File: config.mk
export PLATFORM = ihp-sg13g2
export DESIGN_NAME = uart_tx_fifo_flat
export DESIGN_NICKNAME = d
export VERILOG_FILES = /design/src/rtl/uart_tx_fifo_if.sv /design/src/rtl/uart_tx_fifo.sv /design/src/flat_wrapper.sv
export SDC_FILE = /design/constraint.sdc
export NUM_CORES = 1
export LEC_CHECK = 0
export BUFFER_PORTS_ARGS = -buffer_cell sg13g2_buf_2
export CORE_MARGIN = 22
export CORE_UTILIZATION = 62
export CTS_BUF_LIST = sg13g2_buf_4
export CTS_CLUSTER_DIAMETER = 40
export DETAILED_ROUTE_END_ITERATION = 12
export PLACE_DENSITY = 0.8
export SLEW_MARGIN = 20
export SYNTH_ARGS = -nofsm -noshare
export SYNTH_HDL_FRONTEND = slang
export SYNTH_SLANG_ARGS = --single-unit
File: constraint.sdc
create_clock -name clk -period 1.4 [get_ports clk]
set_input_delay 0.14 -clock clk [delete_from_list [all_inputs] [get_ports clk]]
set_output_delay 0.14 -clock clk [all_outputs]
set_load 0.03 [all_outputs]
File: src/rtl/uart_tx_fifo_if.sv
// Byte handshake bundle between the core-side producer and the UART-side consumer.
// The FIFO takes the slave view; the core/UART (or a testbench) takes the master view.
interface uart_tx_fifo_if;
    logic [7:0] in_data;
    logic       in_valid;
    logic       in_ready;
    logic [7:0] out_data;
    logic       out_valid;
    logic       out_ready;

    modport master (
        output in_data, in_valid, out_ready,
        input  in_ready, out_data, out_valid
    );

    modport slave (
        input  in_data, in_valid, out_ready,
        output in_ready, out_data, out_valid
    );
endinterface

File: src/rtl/uart_tx_fifo.sv
// First-word-fall-through byte FIFO feeding the UART transmitter, with synchronous flush.
// Optional peak-occupancy tracking is enabled by defining UART_TX_FIFO_PEAK_EN.
module uart_tx_fifo #(
    parameter int DEPTH_LOG          = 4,
    parameter int ALMOST_FULL_MARGIN = 2
) (
    input  logic                 clk,
    input  logic                 reset,
    input  logic                 flush,
    uart_tx_fifo_if.slave        bus,
    output logic [DEPTH_LOG:0]   level,
    output logic                 almost_full,
    output logic                 empty
`ifdef UART_TX_FIFO_PEAK_EN
    ,
    input  logic                 peak_clear,
    output logic [DEPTH_LOG:0]   peak_level
`endif
);

    localparam int                 DEPTH     = 1 << DEPTH_LOG;
    localparam logic [DEPTH_LOG:0] DEPTH_L   = (DEPTH_LOG + 1)'(DEPTH);
    localparam logic [DEPTH_LOG:0] AF_MARGIN = (DEPTH_LOG + 1)'(ALMOST_FULL_MARGIN);

    logic [7:0]           mem_q [DEPTH];
    logic [DEPTH_LOG-1:0] wr_ptr_q, wr_ptr_d;
    logic [DEPTH_LOG-1:0] rd_ptr_q, rd_ptr_d;
    logic [DEPTH_LOG:0]   level_q, level_d;
    logic                 in_ready;
    logic                 out_valid;
    logic                 push;
    logic                 pop;

    // Handshake flags come only from registered state, never from the peer's valid/ready.
    assign in_ready      = !reset && (level_q < DEPTH_L);
    assign out_valid     = (level_q != '0);
    assign bus.in_ready  = in_ready;
    assign bus.out_valid = out_valid;
    assign bus.out_data  = out_valid ? mem_q[rd_ptr_q] : 8'h00;

    assign push = bus.in_valid && in_ready;
    assign pop  = out_valid && bus.out_ready;

    assign level       = level_q;
    assign empty       = (level_q == '0);
    assign almost_full = ((DEPTH_L - level_q) <= AF_MARGIN);

    always_comb begin
        // NOTE: every next-state signal gets its hold value first so no latch is inferred.
        wr_ptr_d = wr_ptr_q;
        rd_ptr_d = rd_ptr_q;
        level_d  = level_q;
        if (flush) begin
            wr_ptr_d = '0;
            rd_ptr_d = '0;
            level_d  = '0;
        end else begin
            if (push) wr_ptr_d = wr_ptr_q + 1'b1;
            if (pop)  rd_ptr_d = rd_ptr_q + 1'b1;
            case ({push, pop})
                2'b10:   level_d = level_q + 1'b1;
                2'b01:   level_d = level_q - 1'b1;
                default: level_d = level_q;
            endcase
        end
    end

    always_ff @(posedge clk) begin
        if (reset) begin
            wr_ptr_q <= '0;
            rd_ptr_q <= '0;
            level_q  <= '0;
        end else begin
            wr_ptr_q <= wr_ptr_d;
            rd_ptr_q <= rd_ptr_d;
            level_q  <= level_d;
        end
    end

    // NOTE: the storage array has no reset; stale entries are unreachable because level gates out_valid.
    always_ff @(posedge clk) begin
        if (push && !flush) begin
            mem_q[wr_ptr_q] <= bus.in_data;
        end
    end

`ifdef UART_TX_FIFO_PEAK_EN
    logic [DEPTH_LOG:0] peak_q, peak_d;

    always_comb begin
        peak_d = peak_q;
        if (flush) begin
            peak_d = '0;
        end else if (peak_clear) begin
            peak_d = level_q;
        end else if (level_d > peak_q) begin
            peak_d = level_d;
        end
    end

    always_ff @(posedge clk) begin
        if (reset) begin
            peak_q <= '0;
        end else begin
            peak_q <= peak_d;
        end
    end

    assign peak_level = peak_q;
`endif

endmodule

File: src/flat_wrapper.sv
// flat-port wrapper written by rule: the top's interface ports become plain ports
module uart_tx_fifo_flat 
#(
    parameter int DEPTH_LOG          = 4,
    parameter int ALMOST_FULL_MARGIN = 2
)
  (clk, reset, flush, level, almost_full, empty, bus_in_data, bus_in_valid, bus_out_ready, bus_in_ready, bus_out_data, bus_out_valid);
  uart_tx_fifo_if bus_i ();
  input  logic clk;
  input  logic reset;
  input  logic flush;
  output logic [DEPTH_LOG:0] level;
  output logic almost_full;
  output logic empty;
  input wire logic [$bits(bus_i.in_data)-1:0] bus_in_data;
  input wire logic [$bits(bus_i.in_valid)-1:0] bus_in_valid;
  input wire logic [$bits(bus_i.out_ready)-1:0] bus_out_ready;
  output wire logic [$bits(bus_i.in_ready)-1:0] bus_in_ready;
  output wire logic [$bits(bus_i.out_data)-1:0] bus_out_data;
  output wire logic [$bits(bus_i.out_valid)-1:0] bus_out_valid;
  assign bus_i.in_data = bus_in_data;
  assign bus_i.in_valid = bus_in_valid;
  assign bus_i.out_ready = bus_out_ready;
  assign bus_in_ready = bus_i.in_ready;
  assign bus_out_data = bus_i.out_data;
  assign bus_out_valid = bus_i.out_valid;
  uart_tx_fifo #(.DEPTH_LOG(DEPTH_LOG), .ALMOST_FULL_MARGIN(ALMOST_FULL_MARGIN)) u_core (.clk(clk), .reset(reset), .flush(flush), .bus(bus_i), .level(level), .almost_full(almost_full), .empty(empty));
endmodule
File: ihp-sg13g2_excerpts/config.mk
# Excerpt of ihp-sg13g2/config.mk
# The design's config.mk overrides what is set with ?=.
export DONT_USE_CELLS += \
sg13g2_lgcp_1 \
sg13g2_sighold \
sg13g2_slgcp_1 \
sg13g2_dfrbp_2
export CORE_MARGIN ?= 17.5
export PLACE_DENSITY ?= 0.65
export MIN_ROUTING_LAYER    ?= Metal2
export MAX_ROUTING_LAYER    ?= Metal5
File: ihp-sg13g2_excerpts/tech.lef
# Excerpt of ihp-sg13g2/lef/sg13g2_tech.lef
LAYER Metal2
  TYPE ROUTING ;
  DIRECTION VERTICAL ;
  PITCH 0.48 ;
  WIDTH 0.20 ;
END Metal2
LAYER Metal3
  TYPE ROUTING ;
  DIRECTION HORIZONTAL ;
  PITCH 0.42 ;
  WIDTH 0.20 ;
END Metal3
LAYER Metal4
  TYPE ROUTING ;
  DIRECTION VERTICAL ;
  PITCH 0.48 ;
  WIDTH 0.20 ;
END Metal4
LAYER Metal5
  TYPE ROUTING ;
  DIRECTION HORIZONTAL ;
  PITCH 0.42 ;
  WIDTH 0.20 ;
END Metal5
# Excerpt of ihp-sg13g2/lef/sg13g2_stdcell.lef
SITE CoreSite
  CLASS CORE ;
  SIZE 0.48 BY 3.78 ;
END CoreSite
File: ihp-sg13g2_excerpts/setRC.tcl
# Excerpt of ihp-sg13g2/setRC.tcl
# Resistance in kohm and capacitance in pF, per um of wire. Final timing uses extracted values instead.
set_layer_rc -layer Metal2 -resistance 2.53519E-03 -capacitance 1.69121E-04
set_layer_rc -layer Metal3 -resistance 1.54329E-03 -capacitance 1.82832E-04
set_layer_rc -layer Metal4 -resistance 6.31424E-04 -capacitance 1.66454E-04
set_layer_rc -layer Metal5 -resistance 6.84051E-04 -capacitance 8.57431E-05
set_wire_rc -signal -resistance 2.07259E-03 -capacitance 1.73072E-04
set_wire_rc -clock -resistance 2.48603E-03 -capacitance 1.44812E-04
File: ihp-sg13g2_excerpts/cells.lib
/* Parts of the Liberty data used for synthesis and timing (excerpt, values as in the source). It
   holds, for a selection of cell families, the type with the most instances after synthesis of run
   1. It also covers part of the worst setup path after layout of run 1. Delay tables are given for
   some arcs of that path. Of an arc's conditions, only those that set its delay on the path are
   kept. Further tables are examples, with their first few index points only. Other cells,
   attributes and tables are omitted. */
/* ihp-sg13g2/lib/sg13g2_stdcell_typ_1p20V_25C.lib */
library (sg13g2_stdcell_typ_1p20V_25C) {
  delay_model : table_lookup;
  capacitive_load_unit (1,pf);
  leakage_power_unit : "1pW";
  time_unit : "1ns";
  voltage_unit : "1V";
  input_threshold_pct_fall : 50;
  input_threshold_pct_rise : 50;
  nom_temperature : 25;
  nom_voltage : 1.2;
  output_threshold_pct_fall : 50;
  output_threshold_pct_rise : 50;
  slew_lower_threshold_pct_fall : 20;
  slew_lower_threshold_pct_rise : 20;
  slew_upper_threshold_pct_fall : 80;
  slew_upper_threshold_pct_rise : 80;
  operating_conditions (sg13g2_stdcell_typ_1p20V_25C) {
    process : 1;
    temperature : 25;
    voltage : 1.2;
  }
  power_lut_template (POWER_7x7ds1) {
    variable_1 : input_transition_time;
    variable_2 : total_output_net_capacitance;
  }
  lu_table_template (TIMING_DELAY_7x7ds1) {
    variable_1 : input_net_transition;
    variable_2 : total_output_net_capacitance;
  }
  power_lut_template (passive_POWER_7x1ds1) {
    variable_1 : input_transition_time;
  }
  cell (sg13g2_buf_1) {
    area : 7.2576;
    cell_leakage_power : 110.317;
    pin (X) {
      direction : "output";
      function : "A";
      max_capacitance : 0.3;
    }
    pin (A) {
      direction : "input";
      capacitance : 0.00226339;
    }
  }
  cell (sg13g2_dfrbpq_1) {
    area : 48.9888;
    cell_leakage_power : 510.516;
    pin (Q) {
      direction : "output";
      function : "IQ";
      max_capacitance : 0.3;
    }
    pin (CLK) {
      direction : "input";
      capacitance : 0.00276968;
      internal_power () {
        rise_power (passive_POWER_7x1ds1) {
          index_1 ("0.0186, 0.0966, 0.174");
          values ( \
            "0.0110468, 0.0106605, 0.0106869" \
          );
        }
      }
    }
    pin (D) {
      direction : "input";
      capacitance : 0.00141962;
    }
    pin (RESET_B) {
      direction : "input";
      capacitance : 0.00508666;
    }
    ff (IQ,IQN) {
      clear : "RESET_B'";
      clocked_on : "CLK";
      next_state : "D";
    }
  }
  cell (sg13g2_mux2_1) {
    area : 18.144;
    cell_leakage_power : 246.339;
    pin (X) {
      direction : "output";
      function : "(!S*A0)+(S*A1)";
      max_capacitance : 0.3;
      internal_power () {
        related_pin : "S";
        rise_power (POWER_7x7ds1) {
          index_1 ("0.0186, 0.0966");
          index_2 ("0.001, 0.0234, 0.039");
          values ( \
            "0.00907677, 0.00945737, 0.00948487", \
            "0.00898543, 0.00934673, 0.00940513" \
          );
        }
      }
    }
    pin (A0) {
      direction : "input";
      capacitance : 0.00278055;
    }
    pin (A1) {
      direction : "input";
      capacitance : 0.00288461;
    }
    pin (S) {
      direction : "input";
      capacitance : 0.00505031;
    }
  }
  cell (sg13g2_mux4_1) {
    area : 38.1024;
    pin (X) {
      direction : "output";
      function : "(A0*(!S0*!S1))+(A1*(S0*!S1))+(A2*(!S0*S1))+(A3*(S0*S1))";
      max_capacitance : 0.3;
      timing () {
        related_pin : "S0";
        timing_sense : negative_unate;
        timing_type : combinational;
        when : "(A2 * !A3 * S1)";
        cell_rise (TIMING_DELAY_7x7ds1) {
          index_1 ("0.0186, 0.0966, 0.174, 0.3294, 0.6408, 1.263, 2.5074");
          index_2 ("0.001, 0.0234, 0.039, 0.0648, 0.108, 0.18, 0.3");
          values ( \
            "0.175779, 0.256402, 0.301511, 0.373926, 0.494211, 0.694209, 1.02728", \
            "0.21308, 0.294029, 0.338883, 0.411314, 0.532334, 0.731548, 1.06431", \
            "0.238237, 0.318773, 0.363891, 0.436381, 0.556708, 0.756573, 1.09035", \
            "0.275811, 0.356416, 0.401294, 0.473722, 0.594029, 0.793962, 1.12679", \
            "0.329027, 0.40965, 0.454814, 0.527097, 0.647316, 0.847113, 1.1798", \
            "0.400326, 0.482234, 0.526959, 0.59931, 0.719753, 0.919616, 1.25221", \
            "0.490342, 0.573973, 0.618512, 0.691125, 0.811876, 1.01172, 1.34459" \
          );
        }
      }
    }
    pin (A0) {
      direction : "input";
      capacitance : 0.0027824;
    }
    pin (A1) {
      direction : "input";
      capacitance : 0.00275974;
    }
    pin (A2) {
      direction : "input";
      capacitance : 0.00278105;
    }
    pin (A3) {
      direction : "input";
      capacitance : 0.00284281;
    }
    pin (S0) {
      direction : "input";
      capacitance : 0.00824878;
    }
    pin (S1) {
      direction : "input";
      capacitance : 0.00501805;
    }
  }
  cell (sg13g2_nor2_1) {
    area : 7.2576;
    cell_leakage_power : 82.9235;
    pin (Y) {
      direction : "output";
      function : "!(A+B)";
      max_capacitance : 0.3;
    }
    pin (A) {
      direction : "input";
      capacitance : 0.00304068;
    }
    pin (B) {
      direction : "input";
      capacitance : 0.00291906;
    }
  }
  cell (sg13g2_o21ai_1) {
    area : 9.072;
    cell_leakage_power : 126.64;
    pin (Y) {
      direction : "output";
      function : "!((A1+A2)*B1)";
      max_capacitance : 0.3;
      timing () {
        related_pin : "B1";
        timing_sense : negative_unate;
        timing_type : combinational;
        when : "(!A1 * A2)";
        cell_fall (TIMING_DELAY_7x7ds1) {
          index_1 ("0.0186, 0.0966, 0.174, 0.3294, 0.6408, 1.263, 2.5074");
          index_2 ("0.001, 0.0234, 0.039, 0.0648, 0.108, 0.18, 0.3");
          values ( \
            "0.0305325, 0.125421, 0.189685, 0.295857, 0.473533, 0.769475, 1.2627", \
            "0.0513187, 0.164905, 0.230136, 0.336448, 0.514298, 0.81075, 1.30396", \
            "0.0623565, 0.198658, 0.268314, 0.376429, 0.554242, 0.850408, 1.34397", \
            "0.0764785, 0.250706, 0.332275, 0.450627, 0.633447, 0.929889, 1.42266", \
            "0.0946925, 0.325776, 0.429484, 0.57201, 0.778373, 1.08925, 1.58432", \
            "0.116567, 0.429012, 0.565673, 0.750947, 1.00547, 1.36629, 1.89842", \
            "0.139551, 0.558188, 0.747135, 0.995308, 1.33004, 1.78661, 2.42144" \
          );
        }
      }
    }
    pin (A1) {
      direction : "input";
      capacitance : 0.00337155;
    }
    pin (A2) {
      direction : "input";
      capacitance : 0.0033406;
    }
    pin (B1) {
      direction : "input";
      capacitance : 0.00320963;
    }
  }
}
Word level (Yosys, flattened, before mapping)
Memory sizes are Yosys's and may differ from the RTL's. A register that Yosys moved wholly into a read port is not among the register bits.
Index checks and enable logic that the tools add are counted.
{"block": "word_totals", "wordCells": 29, "input_bits": 13, "ramBits": 128, "memories": 1, "register_bits": 13}
{"name": "u_core.mem_q", "words": 16, "word_bits": 8, "read_ports": 1, "rd_ports_with_merged_regs": 1, "wr": 1, "line": "uart_tx_fifo.sv:25", "text": "logic [7:0] mem_q [DEPTH];"}
{"block": "op_classes", "add_sub_neg": 5, "n_lt_le_gt_ge": 2, "n_reduce_logical": 10, "mux": 6, "eq_ne": 2}
{"op": "$pmux W5 S2", "n": 1}
{"op": "$add A4 B1 Y4 const B", "n": 2}
{"op": "$mux W4", "n": 2}
{"op": "$mux W8", "n": 1}
{"op": "$add A5 B1 Y5 const B", "n": 1}
{"op": "$le A5 B2 Y1 const B", "n": 1}
{"op": "$logic_not A5 Y1", "n": 1}
{"op": "$lt A5 B5 Y1 const B", "n": 1}
{"op": "$reduce_bool A5 Y1", "n": 1}
{"op": "$sub A5 B1 Y5 const B", "n": 1}
{"op": "$sub A5 B5 Y5 const A", "n": 1}
{"op": "$logic_and A1 B1 Y1", "n": 4}
{"op": "$eq A2 B1 Y1 const B", "n": 1}
{"op": "$eq A2 B2 Y1 const B", "n": 1}
{"op": "$logic_not A1 Y1", "n": 2}
{"op": "$mux W1", "n": 2}
{"op": "$reduce_bool A2 Y1", "n": 1}
{"op": "$reduce_or A2 Y1", "n": 1}

Depth between registers and ports, before layout
Gate-level depths: netlist of run 1.
{"block": "depth", "word_depth": 6, "depth_mapped": 8, "mapped_depth_nobuf": 5}

Least setup slack after synthesis of run 1
OpenSTA, ideal clock, no wires.
{"block": "synth_path", "path_type": "reg2reg", "from": "reg u_core.level_q[4] (netlist: u_core.level[4])", "to": "reg u_core.level_q[2] (netlist: u_core.level[2])", "path_stages_with_launch": 9, "required_time_ps": 1278, "setup_time_ps": 122, "synth_period_minus_slack_ps": 1194, "t_arrival_ps": 1072, "slack_ps": 206, "cell_sequence": "dfrbpq_1 > buf_8 > or2_1 > buf_4 > inv_8 > and4_1 > buf_2 > mux2_1 > mux2_1"}
{"block": "synth_between", "elab_chain_cells": 5}
{"element": "start: declaration", "line": "uart_tx_fifo.sv:28", "text": "logic [DEPTH_LOG:0] level_q, level_d;"}
{"element": "start signal: assignment", "line": "uart_tx_fifo.sv:76", "text": "level_q <= level_d;"}
{"element": "$lt A5 B5 Y1 (*)", "line": "uart_tx_fifo.sv:35", "text": "assign in_ready = !reset && (level_q < DEPTH_L);"}
{"element": "$logic_and A1 B1 Y1 (*)", "line": "uart_tx_fifo.sv:35"}
{"element": "named net bus_in_ready", "line": "flat_wrapper.sv:18", "text": "output wire logic [$bits(bus_i.in_ready)-1:0] bus_in_ready;"}
{"element": "$logic_and A1 B1 Y1 (*)", "line": "uart_tx_fifo.sv:41", "text": "assign push = bus.in_valid && in_ready;"}
{"element": "$eq A2 B1 Y1 / $eq A2 B2 Y1 (equally long branches)", "line": "uart_tx_fifo.sv:60", "text": "case ({push, pop})"}
{"element": "$pmux W5 S2 / $reduce_bool A2 Y1 (equally long branches)"}
The timed path passes the listed nets; every way through them passes the cells marked *.
A chain may end at the register's enable or synchronous reset.

The excerpt's cells in the synthesized netlist of run 1
{"cell_type": "dfrbpq_1", "n": 145, "total_area_um2": 7103.4}
{"cell_type": "mux2_1", "n": 139, "total_area_um2": 2522.0}
{"cell_type": "mux4_1", "n": 32, "total_area_um2": 1219.3}
{"cell_type": "nor2_1", "n": 28, "total_area_um2": 203.2}
{"cell_type": "buf_1", "n": 24, "total_area_um2": 174.2}
{"cell_type": "o21ai_1", "n": 17, "total_area_um2": 154.2}
{"cell_type": "types not in the excerpt (26)", "n": 116, "total_area_um2": 1310.0}
{"cell_type": "all cells", "n": 501, "total_area_um2": 12686.2}

Slew, load and delay along the final worst setup path of run 1
Extracted parasitics: loads include the wires, and delays are computed at the effective capacitance, not at the whole load.
{"block": "layout_path_start", "path_type": "reg2out", "launch_clk_at_ns": 0.3928}
{"cell_type": "dfrbpq_2", "arc": "CLK -> Q", "edge_in_out": "rise -> fall", "input_wire_delay_ns": 0.0000, "input_slew_ns": 0.0461, "fanout": 7, "output_load_pF": 0.0421, "arc_delay_ns": 0.2355}
{"cell_type": "buf_2", "arc": "A -> X", "edge_in_out": "fall -> fall", "input_wire_delay_ns": 0.0008, "input_slew_ns": 0.0772, "fanout": 3, "output_load_pF": 0.0208, "arc_delay_ns": 0.1152}
{"cell_type": "mux4_1", "arc": "S0 -> X", "edge_in_out": "fall -> rise", "input_wire_delay_ns": 0.0002, "input_slew_ns": 0.0448, "fanout": 1, "output_load_pF": 0.0048, "arc_delay_ns": 0.2020}
{"cell_type": "nand2b_1", "arc": "A_N -> Y", "edge_in_out": "rise -> rise", "input_wire_delay_ns": 0.0000, "input_slew_ns": 0.0410, "fanout": 1, "output_load_pF": 0.0072, "arc_delay_ns": 0.0799}
{"cell_type": "o21ai_1", "arc": "B1 -> Y", "edge_in_out": "rise -> fall", "input_wire_delay_ns": 0.0001, "input_slew_ns": 0.0539, "fanout": 1, "output_load_pF": 0.0073, "arc_delay_ns": 0.0690}
{"cell_type": "a221oi_1", "arc": "B2 -> Y", "edge_in_out": "fall -> rise", "input_wire_delay_ns": 0.0001, "input_slew_ns": 0.0630, "fanout": 1, "output_load_pF": 0.0112, "arc_delay_ns": 0.2148}
{"cell_type": "buf_2", "arc": "A -> X", "edge_in_out": "rise -> rise", "input_wire_delay_ns": 0.0002, "input_slew_ns": 0.2007, "fanout": 1, "output_load_pF": 0.0336, "arc_delay_ns": 0.1756}
{"block": "layout_capture", "t_arrival_ns": 1.4868, "required_time_ns": 1.2600, "slack_ns": -0.2268}

==> reports/qor.txt, run 1 <==
Final Hold Vio Count: 0
Final #Nets: 766
prevailing post-synth register cell: dfrbpq_1
Via Count: 4366
# IOs: 30
synth-to-layout area growth: 20.0%
pwr/cell area: 564 nW/um^2
vias in the first global route: 4768
max-slew violations: 0
Yosys top cell area share: 56.0%
layout cell share with drive strength beyond 1: 17.8%
global-route wire length before repair: 33.2 mm
H-tree level count: 5
TritonCTS buffer count: 49
DP Area: 14000 sq um
gpl congestion: 0.473
CTS clock-pin slew for the worst setup and hold paths: 0.05 ns
Worst Skew: 0.0152 ns
Residual DRC: 0
starting density of the core: 63.6%
port bufs: 29
cells after synthesis: 501
grt ovf: 0
DIE WIDTH: 187 um
Comb pwr share: 5.2%
Synth cell types: 32
DP HPWL: 15.3 mm
MaxCap Viol Count: 0
largest area contributor in the netlist: dfrbpq_1
DR vias/cell: 5.70
die height: 187 um
slew of the pin with the lowest slew margin: 0.271 ns
# rows: 37
most common cell in the netlist: dfrbpq_1
Core ar.: 19900 sq um
Place WS: 0.0901 ns
NetSw: 0.00135 W
Int Pwr: 0.00725 W
Leakage: 397 nW
Syn Std Cell Area: 12700 sq um
Final ANT Viol Nets: 0
WL Metal2: 11.5 mm
CTS tree: built
RSZ-0062 raised after global routing: yes
WP data required: 1.26 ns
syn_area_per_cell: 25.3 sq um
mean routed wirelength per cell: 27.6 um
Peak VDD IR: 0.00684 V
worst skew pair latency: 0.39 ns
status: finished with violations
arrival time worst endpoint: 1.49 ns
maximum clock insertion buffer count: 3
antenna violations before repair: 0
crit-path max FO: 7
initial drt markers: 194
Commonest cells post-synth: 145 x dfrbpq_1, 139 x mux2_1, 32 x mux4_1, 28 x nor2_1, 24 x buf_1
Final Cell Area: 15200 sq um
flops & latches, synth: 145
Sw Share: 15.7%
min-delay src: reset
Yosys warning total: 1
Clock Power Share: 27.8%
pin count of the biggest net entering global routing: 17
crit start category: flip-flop
Die ar.: 35000 sq um
clk root buf: buf_4
post-route clock period utilization: 116%
Setup crit end kind: output port
Worst R2R Start: u_core.wr_ptr_q[1]$_SDFFE_PP0P_
DR WL Metal4: 580 um
n_taps: 0
Seq pwr share: 67.0%
Metal3 routed WL: 9.05 mm
post-route setup slack: -0.227 ns
ant diodes: 0
endpoints failing setup: 8
drt pass-1 iters: 4
Worst slew margin: 89.2%
post-synthesis sequential area ratio: 56.0%
violated checks: fanout limit, setup timing
crit path kind: reg2out
min cycle time layout: 1.63 ns
Hold Crit Class: in2reg
Total Routed Length: 21.2 mm
top cells by area, synth: dfrbpq_1 56%, mux2_1 20%, mux4_1 9.6%
max-fanout violation count: 1
GR Util All Layers: 8.49%
clk sinks: 145
Highest Clock Rate: 615 MHz
highest routed layer: Metal4
[power by group through the flow]
| stage | Combinational (W) | Sequential (W) | Clock (W) |
|---|---|---|---|
| after CTS | 0.000429 | 0.00576 | 0.00241 |
| after detailed placement | 0.000403 | 0.00582 | 0 |
| after global routing | 0.000488 | 0.00576 | 0.00262 |
| after global placement | 0.000396 | 0.00582 | 0 |
| final | 0.000446 | 0.00576 | 0.00239 |
| after floorplan | 0.000309 | 0.00581 | 0 |
[final timing paths]
path         slack (ns)  depth (start not counted)                               to
min reg2reg        0.32                          1     u_core.mem_q[1][1]$_DFFE_PP_
max               -0.23                          6                  bus_out_data[2]
max reg2reg        0.15                          5     u_core.mem_q[6][3]$_DFFE_PP_
min                0.07                          3  u_core.wr_ptr_q[0]$_SDFFE_PP0P_
[routing by layer]
metal / global-route usage, % / up-vias
Metal1: - / 2324
Metal2: 21.7 / 1964
Metal3: 13.0 / 78
Metal4: 0.406 / 0
Metal5: 0 / -
[cell usage in the layout, fill, tap and decap left out]
master	instances
buf_8	10
xnor2_1	3
and4_1	1
a21o_1	1
nor2b_2	1
nand3_1	3
and2_1	4
nand2b_1	13
nor2_2	6
a22oi_1	1
nor2_1	24
nand3b_1	3
o21ai_1	17
dfrbpq_2	6
nor2b_1	2
buf_1	32
buf_2	50
dlygate4sd3_1	10
or3_1	5
inv_8	1
nor3_2	1
tiehi	145
mux2_1	139
nand2_1	3
nor3_1	2
buf_16	1
nand4_1	6
buf_4	60
and3_1	2
a21oi_1	9
dfrbpq_1	139
mux4_1	32
or2_1	2
inv_1	22
a221oi_1	10
[final cells by class]
class	count	area [sq um]
inverter	8	56.2
timing repair buffer	114	1290
fill	759	4710
sequential	145	7110
clock inverter	15	81.6
clock buffer	49	711
tie	145	1050
multi-input combinational	290	4920
[sequential cells by signal, indices dropped and copies added, names as in the netlist, named ones only]
name and cells:
u_core.wr_ptr_q 4, u_core.level 5, u_core.rd_ptr_q 4, u_core.mem_q 128
[through the flow]
stage	hold WS, ns	std cells	utilization (%)	power (W)	TNS, ns
after floorplan	0.227	645	-	0.00612	0
after global placement	0.308	678	70.1	0.00621	0
after detailed placement	0.310	678	70.1	0.00622	0
after CTS	0.0582	763	75.8	0.00859	-1.43
after global routing	0.0607	766	76.4	0.00887	-2.17
final	0.0695	766	76.4	0.00859	-1.31
[logic make-up after synthesis]
kind of cell	count (synthesis)	share of synthesized area (%)
muxes	171	29.5
DFF	145	56.0
and+or+nand+nor	78	5.66
buffers and inverters	65	5.26
AOI/OAI and AO/OA	38	3.19
xor gates and xnor gates	3	0.343
other	1	0.0572
[worst max-delay path: stages, from the launching register on]
cell and delay [ns]:
dfrbpq_2 0.24, buf_2 0.12, mux4_1 0.20, nand2b_1 0.08, o21ai_1 0.07, a221oi_1 0.21, buf_2 0.18
[what timing repair did]
item	4_1_cts	5_1_grt
setup buffers	11	6
hold buffers	10	0
pin swaps	2	5
hold endpoints to repair	20	0
setup endpoints to repair	10	11
resized for setup	20	19
No activity file was read; power rests on OpenSTA's default activity.
==> run 2: changes to the inputs <==
Settings changed: CORE_ASPECT_RATIO set to 0.6, PLACE_DENSITY 0.8 to 0.93.
==> reports/qor.txt, run 2 (synthesis gave the netlist of run 1 again) <==
Leakage: 425 nW
DR WL Metal4: 1.96 mm
Int Pwr: 0.00726 W
Residual DRC: 0
# rows: 29
synth-to-layout area growth: 21.8%
Total Routed Length: 26.3 mm
TritonCTS buffer count: 49
max-fanout violation count: 1
status: finished with violations
WL Metal2: 13.3 mm
Final ANT Viol Nets: 0
vias in the first global route: 5121
post-route setup slack: -0.315 ns
largest register by flop count: u_core.mem_q
Place WS: 0.0879 ns
gpl congestion: 0.499
Final #Nets: 781
Worst path top cell family by delay: multiplexers
initial drt markers: 329
layout cell share with drive strength beyond 1: 15.7%
CTS tree: built
min cycle time layout: 1.72 ns
starting density of the core: 62.8%
Setup crit end kind: output port
commonest cells after routing, fill and taps aside: 145 x tiehi, 139 x mux2_1, 138 x dfrbpq_1
Die ar.: 35400 sq um
Worst Skew: 0.0169 ns
endpoints failing setup: 8
Hold Crit Class: in2reg
pwr/cell area: 565 nW/um^2
pin count of the biggest net entering global routing: 17
crit-path max FO: 6
fin util: 76.5%
worst path cell trace: buf_8 > buf_16 > buf_1 > mux4_1 > mux2_1 > nor2_1 > a221oi_1 > buf_2
H-tree level count: 5
DP HPWL: 16.8 mm
Final Hold Vio Count: 0
DIE WIDTH: 229 um
post-route clock period utilization: 123%
Worst slew margin: 87.9%
port bufs: 29
Peak VDD IR: 0.00949 V
# placed instances: 680
GR Util All Layers: 9.28%
# IOs: 30
commonest non-fill, non-tap cell in the layout: tiehi
CTS clock-pin slew for the worst setup and hold paths: 0.04 ns
crit path kind: reg2out
drt pass-1 iters: 4
Worst Path Buf+Inv: 4
NetSw: 0.00147 W
Seq pwr share: 66.0%
grt ovf: 0
antenna violations before repair: 0
Fillers: 675
Core ar.: 20200 sq um
DR vias/cell: 6.48
Via Count: 5063
global-route wire length before repair: 37.1 mm
clk root buf: buf_4
WP data required: 1.26 ns
RSZ-0062 raised after global routing: yes
clk sinks: 145
Comb pwr share: 5.6%
n_taps: 0
max-slew violations: 0
CP max stage cell: mux4_1
Clock Power Share: 28.4%
Post-Layout Cell Count: 781
violated checks: fanout limit, setup timing
max incr delay on CP: 0.25 ns
arrival time worst endpoint: 1.58 ns
ant diodes: 0
Highest Clock Rate: 583 MHz
crit start category: flip-flop
maximum clock insertion buffer count: 3
die height: 155 um
max FFs per register: 128
mean routed wirelength per cell: 33.7 um
Sw Share: 16.9%
final hold slack: 0.121 ns
worst skew pair latency: 0.39 ns
slew of the pin with the lowest slew margin: 0.305 ns
MaxCap Viol Count: 0
Metal3 routed WL: 10.9 mm
-- run 2: path summary, 6_finish.rpt --
check | startpoint | cells after the start | end | slack (ns)
setup / recovery | flip-flop | 8 | bus_out_data[7] | -0.32
hold / removal | reset | 3 | u_core.wr_ptr_q[3]$_SDFFE_PP0P_ | 0.12
setup reg to reg | u_core.wr_ptr_q[1]$_SDFFE_PP0P_ | 5 | u_core.mem_q[6][5]$_DFFE_PP_ | 0.03
hold reg to reg | u_core.mem_q[13][5]$_DFFE_PP_ | 1 | u_core.mem_q[13][5]$_DFFE_PP_ | 0.32
-- run 2: per-layer routing --
layer / GRT usage, % / vias up / share of wire, %
Metal5: 0 / - / 0.29
Metal4: 0.630 / 11 / 7.4
Metal3: 14.6 / 280 / 42
Metal2: 22.9 / 2408 / 51
Metal1: - / 2364 / -
-- run 2: worst min-delay path: stages --
cell,delay [ns]
buf_2,0.07
or2_1,0.20
a21oi_1,0.06
-- run 2: area by class of cell --
type	instances	area [sq um]	share of cell area, %
Sequential cell	145	7120	46.1
Multi-Input combinational cell	290	4920	31.9
Timing Repair Buffer	129	1510	9.77
Tie cell	145	1050	6.81
Clock buffer	49	711	4.60
Clock inverter	15	81.6	0.529
Inverter	8	56.2	0.364
-- run 2: stage by stage --
stage	TNS, ns	total power, W	instance area, sq um
after floorplan	0	0.00612	13700
after global placement	0	0.00621	14000
after detailed placement	0	0.00623	14000
after CTS	-1.25	0.00863	15100
after global routing	-2.67	0.00893	15400
final	-1.63	0.00873	15400
-- run 2: power groups by stage --
stage	sequential, W	clock (W)	combinational [W]
2_1_floorplan	0.00581	0	0.000309
3_3_place_gp	0.00582	0	0.000390
3_5_place_dp	0.00583	0	0.000405
4_1_cts	0.00576	0.00244	0.000435
5_1_grt	0.00577	0.00264	0.000522
6_report	0.00577	0.00248	0.000490
-- run 2: timing repair --
item | CTS | global route
pin swaps | 5 | 7
setup endpoints to repair | 8 | 24
hold buffers | 10 | 1
endpoints found under the hold margin | 25 | 4
gates resized for setup | 21 | 16
setup buffers | 5 | 21
==> run 3: changes to the inputs <==
Settings changed: REMOVE_ABC_BUFFERS set to 1.
==> reports/qor.txt, run 3 (synthesis gave the netlist of run 1 again) <==
layout cell share with drive strength beyond 1: 16.0%
starting density of the core: 62.8%
mean routed wirelength per cell: 30.8 um
antenna violations before repair: 0
crit start category: flip-flop
clk sinks: 145
global-route wire length before repair: 36.1 mm
max FFs per register: 128
Sw Share: 16.4%
vias in the first global route: 4965
Final #Nets: 769
GR Util All Layers: 9.01%
post-route clock period utilization: 114%
Final Cell Area: 15200 sq um
# rows: 29
Residual DRC: 0
fin util: 75.3%
pwr/cell area: 569 nW/um^2
violated checks: fanout limit, setup timing
Leakage: 423 nW
ant diodes: 0
Hold Crit Class: in2reg
post-route setup slack: -0.199 ns
clk root buf: buf_4
grt ovf: 0
TritonCTS buffer count: 49
worst skew pair latency: 0.40 ns
DR vias/cell: 6.12
endpoints failing setup: 8
max incr delay on CP: 0.22 ns
die height: 155 um
Total Routed Length: 23.7 mm
commonest cells after routing, fill and taps aside: 145 x tiehi, 139 x mux2_1, 138 x dfrbpq_1
maximum clock insertion buffer count: 3
max-slew violations: 0
crit-path max FO: 7
Die ar.: 35400 sq um
Clock Power Share: 28.4%
worst path cell trace: buf_16 > mux4_1 > nand2b_1 > o21ai_1 > a221oi_1 > buf_2
Seq pwr share: 66.5%
Place WS: 0.0568 ns
CTS tree: built
WP data required: 1.26 ns
Via Count: 4708
arrival time worst endpoint: 1.46 ns
MaxCap Viol Count: 0
pin count of the biggest net entering global routing: 17
gpl congestion: 0.474
status: finished with violations
Final ANT Viol Nets: 0
port bufs: 29
Worst slew margin: 88.5%
min cycle time layout: 1.60 ns
# IOs: 30
Core ar.: 20200 sq um
Int Pwr: 0.00724 W
CTS clock-pin slew for the worst setup and hold paths: 0.04 ns
crit path kind: reg2out
max-fanout violation count: 1
Fillers: 737
Highest Clock Rate: 625 MHz
H-tree level count: 5
NetSw: 0.00142 W
n_taps: 0
DP HPWL: 17.0 mm
Setup crit end kind: output port
RSZ-0062 raised after global routing: yes
Comb pwr share: 5.2%
commonest non-fill, non-tap cell in the layout: tiehi
synth-to-layout area growth: 19.9%
Final Hold Vio Count: 0
Peak VDD IR: 0.00851 V
DIE WIDTH: 229 um
# placed instances: 686
DP Area: 14000 sq um
CP max stage cell: dfrbpq_2
largest register by flop count: u_core.mem_q
slew of the pin with the lowest slew margin: 0.289 ns
initial drt markers: 315
Post-Layout Cell Count: 769
drt pass-1 iters: 4
Worst Skew: 0.0146 ns
==> run 3: power by group through the flow <==
stage          logic [W]  registers [W]  clock network [W]
4_1_cts         0.000426        0.00576            0.00244
3_5_place_dp    0.000404        0.00582                  0
2_1_floorplan   0.000265        0.00582                  0
3_3_place_gp    0.000391        0.00582                  0
5_1_grt         0.000484        0.00576            0.00265
6_report        0.000448        0.00576            0.00246
==> run 3: stage by stage <==
stage / hold slack (ns) / TNS, ns / total power (W)
5_1_grt: 0.0447 / -2.21 / 0.00890
2_1_floorplan: 0.227 / -2.30 / 0.00608
3_5_place_dp: 0.309 / 0 / 0.00623
3_3_place_gp: 0.308 / 0 / 0.00621
6_report: 0.0529 / -1.49 / 0.00866
4_1_cts: 0.0403 / -1.48 / 0.00862
==> run 3: area by class of cell <==
type | count | area (sq um) | area share, %
tie | 145 | 1050 | 6.92
inverter | 8 | 56.2 | 0.370
clock buffer | 49 | 711 | 4.67
sequential | 145 | 7120 | 46.8
clock inverter | 15 | 81.6 | 0.537
multi-input combinational | 290 | 4920 | 32.3
timing repair buffer | 117 | 1280 | 8.39
==> run 3: timing repair <==
| item | CTS | global route |
|---|---|---|
| pin swaps | 2 | 4 |
| setup buffers | 7 | 4 |
| setup endpoints to repair | 11 | 16 |
| endpoints found under the hold margin | 15 | 0 |
| gates resized for setup | 23 | 11 |
| hold buffers | 9 | 0 |
==> run 3: path summary, 6_finish.rpt <==
kind,depth (start not counted),slack (ns),from,endpoint
setup reg to reg,5,0.06,u_core.wr_ptr_q[1]$_SDFFE_PP0P_,u_core.mem_q[3][7]$_DFFE_PP_
hold reg to reg,1,0.32,u_core.mem_q[6][1]$_DFFE_PP_,u_core.mem_q[6][1]$_DFFE_PP_
setup / recovery,6,-0.20,flip-flop,bus_out_data[2]
hold / removal,3,0.05,reset,u_core.wr_ptr_q[0]$_SDFFE_PP0P_
==> run 3: worst max-delay path: cells and delay by family (launching register included) <==
family | cells | cell delay (ns)
buffers and inverters | 2 | 0.28
flip-flops | 1 | 0.22
AO/OA/AOI/OAI | 2 | 0.28
AND/OR/NAND/NOR | 1 | 0.08
multiplexers | 1 | 0.21
==> run 3: metal layers <==
metal / vias to the layer above / global-route usage (%) / wire, um
Metal1: 2337 / - / -
Metal3: 147 / 14.8 / 10700
Metal4: 7 / 0.101 / 689
Metal5: - / 0 / 21
Metal2: 2217 / 21.9 / 12300
